$ cat config.mk
export PLATFORM = asap7
export DESIGN_NAME = conv_accel_chip
export DESIGN_NICKNAME = d
export VERILOG_FILES = /design/src/rtl/conv_accel_chip.sv
export SDC_FILE = /design/constraint.sdc
export NUM_CORES = 2
export LEC_CHECK = 0
export BUFFER_PORTS_ARGS = -buffer_cell BUFx2_ASAP7_75t_R
export CAP_MARGIN = 15
export CORE_MARGIN = 2.5
export CORE_UTILIZATION = 40
export CORNER = BC
export CTS_CLUSTER_SIZE = 16
export DETAILED_ROUTE_END_ITERATION = 10
export PLACE_DENSITY = 0.59
export REMOVE_ABC_BUFFERS = 1
export SLEW_MARGIN = 10
export SYNTH_ARGS = -nofsm -noshare
export SYNTH_HDL_FRONTEND = slang
export SYNTH_SLANG_ARGS = --single-unit
$ cat constraint.sdc
# times in ps, capacitances in fF
create_clock -name clk -period 1923 [get_ports clk]
set_clock_uncertainty 5 [all_clocks]
set_input_delay 576.9 -clock clk [delete_from_list [all_inputs] [get_ports clk]]
set_output_delay 576.9 -clock clk [all_outputs]
set_load 2 [all_outputs]
$ cat src/rtl/conv_accel_chip.sv
// conv_accel_chip: streaming 2-D convolution engine for one output feature map.
//
// Each output (y, x, ch) accumulates KERNEL_SIZE x INPUT_NB_CHANNELS beats,
// where every beat is a 3-lane signed dot product of an activation row and a
// weight row. When an output completes, the saturated result is strobed on
// `out` and the full-precision sum is written to external memory.
//
// Ports:
//   clk, arst_n_in            clock (rising edge), async active-low reset
//   ext_mem_read_addr         read address, always 0
//   ext_mem_qout              read data (not consumed)
//   ext_mem_write_addr/din/en write port, one-cycle strobe per result
//   a_input0..2, a_valid/ready activation row stream
//   b_input0..2, b_valid/ready weight row stream
//   out, output_valid         saturated result and its one-cycle strobe
//   output_x/y/ch             coordinates of the result on `out`
//   start, running            layer start request and busy flag
//   state_dbg                 current FSM state (0 = IDLE, 1 = RUN)
//
// Handshake: a beat is consumed on a rising edge only when a_valid, b_valid,
// a_ready and b_ready are all high at that edge; a lone valid consumes nothing.
// There is no output back-pressure.
module conv_accel_chip #(
  parameter int IO_DATA_WIDTH      = 16,
  parameter int ACCUMULATION_WIDTH = 32,
  parameter int EXT_MEM_HEIGHT     = 1 << 20,
  parameter int EXT_MEM_WIDTH      = ACCUMULATION_WIDTH,
  parameter int FEATURE_MAP_WIDTH  = 1024,
  parameter int FEATURE_MAP_HEIGHT = 1024,
  parameter int INPUT_NB_CHANNELS  = 64,
  parameter int OUTPUT_NB_CHANNELS = 64,
  parameter int KERNEL_SIZE        = 3,
  localparam int AW  = (EXT_MEM_HEIGHT > 1) ? $clog2(EXT_MEM_HEIGHT) : 1,
  localparam int XW  = (FEATURE_MAP_WIDTH > 1) ? $clog2(FEATURE_MAP_WIDTH) : 1,
  localparam int YW  = (FEATURE_MAP_HEIGHT > 1) ? $clog2(FEATURE_MAP_HEIGHT) : 1,
  localparam int CW  = (OUTPUT_NB_CHANNELS > 1) ? $clog2(OUTPUT_NB_CHANNELS) : 1,
  localparam int IW  = (INPUT_NB_CHANNELS > 1) ? $clog2(INPUT_NB_CHANNELS) : 1,
  localparam int KW  = (KERNEL_SIZE > 1) ? $clog2(KERNEL_SIZE) : 1
) (
  input  logic                     clk,
  input  logic                     arst_n_in,
  output logic [AW-1:0]            ext_mem_read_addr,
  input  logic [EXT_MEM_WIDTH-1:0] ext_mem_qout,
  output logic [AW-1:0]            ext_mem_write_addr,
  output logic [EXT_MEM_WIDTH-1:0] ext_mem_din,
  output logic                     ext_mem_write_en,
  input  logic [IO_DATA_WIDTH-1:0] a_input0,
  input  logic [IO_DATA_WIDTH-1:0] a_input1,
  input  logic [IO_DATA_WIDTH-1:0] a_input2,
  input  logic                     a_valid,
  output logic                     a_ready,
  input  logic [IO_DATA_WIDTH-1:0] b_input0,
  input  logic [IO_DATA_WIDTH-1:0] b_input1,
  input  logic [IO_DATA_WIDTH-1:0] b_input2,
  input  logic                     b_valid,
  output logic                     b_ready,
  output logic [IO_DATA_WIDTH-1:0] out,
  output logic                     output_valid,
  output logic [XW-1:0]            output_x,
  output logic [YW-1:0]            output_y,
  output logic [CW-1:0]            output_ch,
  input  logic                     start,
  output logic                     running,
  output logic                     state_dbg
);

  localparam int IO  = IO_DATA_WIDTH;
  localparam int ACC = ACCUMULATION_WIDTH;
  localparam int PW  = 2 * IO_DATA_WIDTH;

  localparam logic [KW-1:0] K_LAST = KW'(KERNEL_SIZE - 1);
  localparam logic [IW-1:0] I_LAST = IW'(INPUT_NB_CHANNELS - 1);
  localparam logic [CW-1:0] C_LAST = CW'(OUTPUT_NB_CHANNELS - 1);
  localparam logic [XW-1:0] X_LAST = XW'(FEATURE_MAP_WIDTH - 1);
  localparam logic [YW-1:0] Y_LAST = YW'(FEATURE_MAP_HEIGHT - 1);

  localparam logic signed [ACC-1:0] SAT_MAX = {{(ACC-IO+1){1'b0}}, {(IO-1){1'b1}}};
  localparam logic signed [ACC-1:0] SAT_MIN = {{(ACC-IO+1){1'b1}}, {(IO-1){1'b0}}};

  typedef enum logic {IDLE = 1'b0, RUN = 1'b1} state_t;

  state_t state, state_next;

  logic [KW-1:0] ky_cnt;
  logic [IW-1:0] ci_cnt;
  logic [CW-1:0] ch_cnt;
  logic [XW-1:0] x_cnt;
  logic [YW-1:0] y_cnt;
  logic [AW-1:0] wr_ptr;
  logic          finish_q;   // final output of the layer is being presented
  logic signed [ACC-1:0] acc;

  logic signed [PW-1:0]  p0, p1, p2;
  logic signed [ACC-1:0] beat_sum, acc_next;
  logic [IO-1:0]         sat_val;
  logic                  fire, last_beat;
  logic                  unused_qout;

  assign unused_qout       = ^ext_mem_qout;
  assign ext_mem_read_addr = '0;

  // Ready is withheld during the cycle the layer's final result is shown, so
  // no stray beat is absorbed after the last output of the layer.
  assign a_ready   = (state == RUN) && !finish_q;
  assign b_ready   = a_ready;
  assign running   = (state == RUN);
  assign state_dbg = state;
  assign fire      = a_valid && b_valid && a_ready && b_ready;
  assign last_beat = (ky_cnt == K_LAST) && (ci_cnt == I_LAST);

  assign p0       = PW'($signed(a_input0)) * PW'($signed(b_input0));
  assign p1       = PW'($signed(a_input1)) * PW'($signed(b_input1));
  assign p2       = PW'($signed(a_input2)) * PW'($signed(b_input2));
  assign beat_sum = ACC'(p0) + ACC'(p1) + ACC'(p2);
  assign acc_next = acc + beat_sum;

  always_comb begin
    sat_val = acc_next[IO-1:0];
    if (acc_next > SAT_MAX) begin
      sat_val = {1'b0, {(IO-1){1'b1}}};
    end else if (acc_next < SAT_MIN) begin
      sat_val = {1'b1, {(IO-1){1'b0}}};
    end
  end

  // FSM state register
  always_ff @(posedge clk or negedge arst_n_in) begin
    if (!arst_n_in) state <= IDLE;
    else            state <= state_next;
  end

  // FSM next-state
  always_comb begin
    state_next = state;
    case (state)
      IDLE:    if (start) state_next = RUN;
      RUN:     if (finish_q) state_next = IDLE;
      default: state_next = IDLE;
    endcase
  end

  // Datapath: counters, accumulator, result and memory-write registers
  always_ff @(posedge clk or negedge arst_n_in) begin
    if (!arst_n_in) begin
      ky_cnt             <= '0;
      ci_cnt             <= '0;
      ch_cnt             <= '0;
      x_cnt              <= '0;
      y_cnt              <= '0;
      wr_ptr             <= '0;
      finish_q           <= 1'b0;
      acc                <= '0;
      out                <= '0;
      output_valid       <= 1'b0;
      output_x           <= '0;
      output_y           <= '0;
      output_ch          <= '0;
      ext_mem_write_addr <= '0;
      ext_mem_din        <= '0;
      ext_mem_write_en   <= 1'b0;
    end else begin
      output_valid     <= 1'b0;
      ext_mem_write_en <= 1'b0;
      if (state == IDLE) begin
        if (start) begin
          ky_cnt   <= '0;
          ci_cnt   <= '0;
          ch_cnt   <= '0;
          x_cnt    <= '0;
          y_cnt    <= '0;
          wr_ptr   <= '0;
          finish_q <= 1'b0;
          acc      <= '0;
        end
      end else if (finish_q) begin
        finish_q <= 1'b0;
      end else if (fire) begin
        if (last_beat) begin
          // Result registers load and the accumulator clears on the same edge,
          // so the next beat can begin the following output with no bubble.
          acc                <= '0;
          out                <= sat_val;
          output_valid       <= 1'b1;
          output_x           <= x_cnt;
          output_y           <= y_cnt;
          output_ch          <= ch_cnt;
          ext_mem_din        <= EXT_MEM_WIDTH'(acc_next);
          ext_mem_write_addr <= wr_ptr;
          ext_mem_write_en   <= 1'b1;
          ky_cnt             <= '0;
          ci_cnt             <= '0;
          // Outputs are produced in address order, so a running pointer
          // equals (y*W + x)*Cout + ch without a multiplier.
          wr_ptr             <= wr_ptr + AW'(1);
          if (ch_cnt == C_LAST) begin
            ch_cnt <= '0;
            if (x_cnt == X_LAST) begin
              x_cnt <= '0;
              if (y_cnt == Y_LAST) begin
                y_cnt    <= '0;
                wr_ptr   <= '0;
                finish_q <= 1'b1;
              end else begin
                y_cnt <= y_cnt + YW'(1);
              end
            end else begin
              x_cnt <= x_cnt + XW'(1);
            end
          end else begin
            ch_cnt <= ch_cnt + CW'(1);
          end
        end else begin
          acc <= acc_next;
          if (ky_cnt == K_LAST) begin
            ky_cnt <= '0;
            ci_cnt <= ci_cnt + IW'(1);
          end else begin
            ky_cnt <= ky_cnt + KW'(1);
          end
        end
      end
    end
  end

endmodule

==> run_results.csv <==
group,metric,value,unit
yosys,yosys.cell_count.top_type,"INVx1_ASAP7_75t_R",
floorplan,fp.dieArea,1790,um^2
placement,dp.final_hpwl,10.62,mm
yosys,synth_seq_area_share,12.39,%
timing,fmax,0.6470,GHz
yosys,synth_flop_cell,"DFFASRHQNx1_ASAP7_75t_R",
clock_tree,tritoncts_clock_tree,"done",
clock_tree,clock_sinks,182,
floorplan,initial_utilization,40.39,%
routing,avgViaCountPerCell,6.683,
floorplan,rows,137,
worst_setup_path,cp-startpoint,"b_input0[1]",
clock_tree,cts_buffer_depth,2,
yosys,ys_ff_latch,182,
routing,drt-initial-drc-count,765,
finish,fraction_of_final_layout_cells_with_drive_strength_greater_than_1,32.35,%
clock_tree,cts.htree.levels,4,
worst_hold_path,holdCritPathClass,"reg2reg",
worst_setup_path,critical_path.endpoint_type,"register",
finish,insertedDiodeCount,0,
floorplan,dieHeight,42.31,um
routing,num_vias,36400,
timing,timing.final.crit_share,80.37,%
routing,final_antenna_net_count,0,
clock_tree,clkLatencyLatePin,64,ps
timing,final_total_negative_setup_slack,0,ps
floorplan,ios,253,
worst_setup_path,cp_data_arrival_time,1584,ps
worst_setup_path,worst_ep_required_time,1961,ps
finish,nets,6059,
timing,endpoints_failing_setup,0,
global_routing,grt_pass1_vias,34930,
timing,timing_worst_slew_pin_value,205.8,ps
yosys,postSynthCellCount,4937,
global_routing,grt_first_pass_wirelength,19.31,mm
clock_tree,cts.reportedPaths.clkPinSlew,12,ps
yosys,synth.top_cells.by_count,"INVx1_ASAP7_75t_R, FAx1_ASAP7_75t_R, AND2x2_ASAP7_75t_R",
worst_setup_path,cp_max_fo,24,
timing,maxSlewViolCount,0,
yosys,netlist.top_cell.by_area,"FAx1_ASAP7_75t_R",
floorplan,die_x,42.31,um
routing,post-route-drc-count,0,
worst_setup_path,criticalPathCategory,"in2reg",
yosys,syn_area_per_cell,0.1128,um^2
global_routing,globalRouteTotalUtil,8.277,%
global_routing,grt_start_max_net_pins,121,
job,number_of_maximum_capacitance_constraint_violations,0,
clock_tree,cts_buffers,17,
global_routing,grt_overflow_total,0,
worst_hold_path,instance_count_along_the_most_critical_hold_path,1,
placement,place.gp.congestion,0.5976,
routing,m3_wirelength,5.959,mm
worst_setup_path,setup.reg_to_reg.worst_slack,975,ps
yosys,synth.cell_area,556.7,um^2
routing,drt_first_pass_iters,4,
timing,timing.final.hold_violations,0,
routing,routed-wl-m4,1.100,mm
yosys,yosys_warnings,1,
placement,port-buffer-count,200,
clock_tree,cts_root_buf,"BUFx8_ASAP7_75t_R",
run_status,outcome,"complete, no violations",
worst_setup_path,crit-reg2reg-capture,"out[1]",
timing,fin_crit,1546,ps
finish,syn2layout_area_growth,4.039,%
clock_tree,post_cts_hold_buffer_count,0,
routing,drt-m2-wl,4.623,mm
routing,postRouteWirelength,12.02,mm
worst_setup_path,timing.rr.start,"acc[9]",
yosys,ys_top_cells_by_area,"FAx1_ASAP7_75t_R, DFFASRHQNx1_ASAP7_75t_R, INVx1_ASAP7_75t_R",
worst_setup_path,worst_setup_path_endpoint,"out[1]",
timing,rsz_0062_raised_after_global_routing,"false",
yosys,yosysUniqueCellTypes,52,
yosys,synth_top_area_share,30.65,%
yosys,async_reset_ff_share,100.0,%
worst_setup_path,sort_of_element_at_the_start_of_the_critical_path,"input port",
clock_tree,post-cts-setup-buffers,0,
timing,maxSlewHeadroom,35.69,%
clock_tree,post_cts.resized_instances,0,
routing,wire_per_inst,2.206,um
floorplan,fp.coreArea,1378,um^2
worst_setup_path,timing.reg2reg.worst_path_depth,25,
[layout by cell type, fill, tap and decap left out, types with 5 or more instances in the layout]
master	netlist	final
TIEHIx1_ASAP7_75t_R	1	182
OR3x1_ASAP7_75t_R	45	45
DFFASRHQNx1_ASAP7_75t_R	182	182
OAI22x1_ASAP7_75t_R	12	12
OR2x2_ASAP7_75t_R	44	44
INVx1_ASAP7_75t_R	1521	1520
AOI21x1_ASAP7_75t_R	26	26
XNOR2x2_ASAP7_75t_R	248	248
BUFx16f_ASAP7_75t_R	0	17
BUFx2_ASAP7_75t_R	261	200
MAJx2_ASAP7_75t_R	54	54
XOR2x2_ASAP7_75t_R	126	126
OA22x2_ASAP7_75t_R	5	5
NAND2x1_ASAP7_75t_R	164	163
AND2x2_ASAP7_75t_R	755	755
OAI21x1_ASAP7_75t_R	48	48
OR4x1_ASAP7_75t_R	12	12
CKINVDCx6p67_ASAP7_75t_R	0	5
OR5x1_ASAP7_75t_R	9	9
AND4x1_ASAP7_75t_R	20	20
NOR2x1_ASAP7_75t_R	108	108
TIELOx1_ASAP7_75t_R	1	20
OA21x2_ASAP7_75t_R	115	115
OA211x2_ASAP7_75t_R	16	16
AO21x1_ASAP7_75t_R	107	107
NAND3x1_ASAP7_75t_R	6	6
AOI211x1_ASAP7_75t_R	6	6
AND3x1_ASAP7_75t_R	99	99
OA31x2_ASAP7_75t_R	27	27
FAx1_ASAP7_75t_R	836	836
AO32x1_ASAP7_75t_R	32	32
AND5x1_ASAP7_75t_R	5	5
AO31x2_ASAP7_75t_R	8	8
[per-layer routing]
metal | track usage (%) | part of all wire, % | vias up
M6 | 0 | 0 | 0
M5 | 1.557 | 2.8 | 4
M1 | - | - | 12360
M3 | 16.79 | 50 | 1884
M2 | 20.16 | 38 | 21980
M4 | 1.730 | 9.2 | 169
M7 | 0 | 0 | -
[cell families after synthesis]
| family | after synthesis | share of synthesized area (%) |
|---|---|---|
| other | 2 | 0.01571 |
| AOI/OAI and AO/OA | 413 | 8.674 |
| buffers and inverters | 1795 | 15.71 |
| adders and majority gates | 890 | 31.93 |
| xor gates and xnor gates | 377 | 10.87 |
| DFF | 182 | 12.39 |
| and+or+nand+nor | 1278 | 20.41 |
[how the worst min path moves through the flow]
| stage | from | to |
|---|---|---|
| 5_1_grt | wr_ptr[19] | wr_ptr[19] |
| 3_3_place_gp | wr_ptr[19] | wr_ptr[19] |
| 2_1_floorplan | wr_ptr[19] | wr_ptr[19] |
| 6_report | wr_ptr[19] | wr_ptr[19] |
| 4_1_cts | wr_ptr[19] | wr_ptr[19] |
| 3_5_place_dp | wr_ptr[19] | wr_ptr[19] |
[critical path: stages]
cell	delay, ps
BUFx2_ASAP7_75t_R	32
AND2x2_ASAP7_75t_R	32
FAx1_ASAP7_75t_R	49
FAx1_ASAP7_75t_R	51
INVx1_ASAP7_75t_R	15
FAx1_ASAP7_75t_R	48
FAx1_ASAP7_75t_R	50
INVx1_ASAP7_75t_R	17
FAx1_ASAP7_75t_R	29
INVx1_ASAP7_75t_R	13
FAx1_ASAP7_75t_R	41
INVx1_ASAP7_75t_R	14
FAx1_ASAP7_75t_R	31
INVx1_ASAP7_75t_R	14
FAx1_ASAP7_75t_R	30
INVx1_ASAP7_75t_R	14
FAx1_ASAP7_75t_R	114
OA211x2_ASAP7_75t_R	72
OR5x1_ASAP7_75t_R	34
OA21x2_ASAP7_75t_R	25
OAI21x1_ASAP7_75t_R	17
AOI21x1_ASAP7_75t_R	16
XNOR2x2_ASAP7_75t_R	28
AND5x1_ASAP7_75t_R	27
AND5x1_ASAP7_75t_R	30
AND5x1_ASAP7_75t_R	72
OA31x2_ASAP7_75t_R	38
OA31x2_ASAP7_75t_R	18
[per-stage QoR]
step	hold slack, ps	utilization, %	instance area (um^2)	setup slack [ps]	instances
finish	33.43	42.02	579.2	377.4	5446
detailed placement	33.45	41.35	569.9	318.8	5413
floorplan	31.87	-	544.6	489.8	4864
global route	34.72	42.02	579.2	337.2	5446
global placement	32.66	41.35	569.9	329.1	5413
CTS	33.63	42.00	578.9	381.5	5445
[sequential cells by signal (all words and copies together) (netlist names), 2 cells and up]
name,cells
acc,32
ext_mem_din,32
ext_mem_write_addr,20
wr_ptr,20
out,15
output_x,10
output_y,10
x_cnt,10
y_cnt,10
ch_cnt,6
ci_cnt,6
output_ch,6
ky_cnt,2
[layout make-up]
type / instances / area (um^2)
Clock buffer: 18 / 5.380
Clock inverter: 14 / 3.558
Fill cell: 7334 / 799.1
Inverter: 1522 / 66.62
Multi-Input combinational cell: 2958 / 400.2
Sequential cell: 182 / 68.99
Tap cell: 343 / 10.00
Tie cell: 202 / 8.835
Timing Repair Buffer: 207 / 15.57
Power is not shown: default switching activity piles up to over one toggle a cycle in this logic, so the estimate is an artifact.
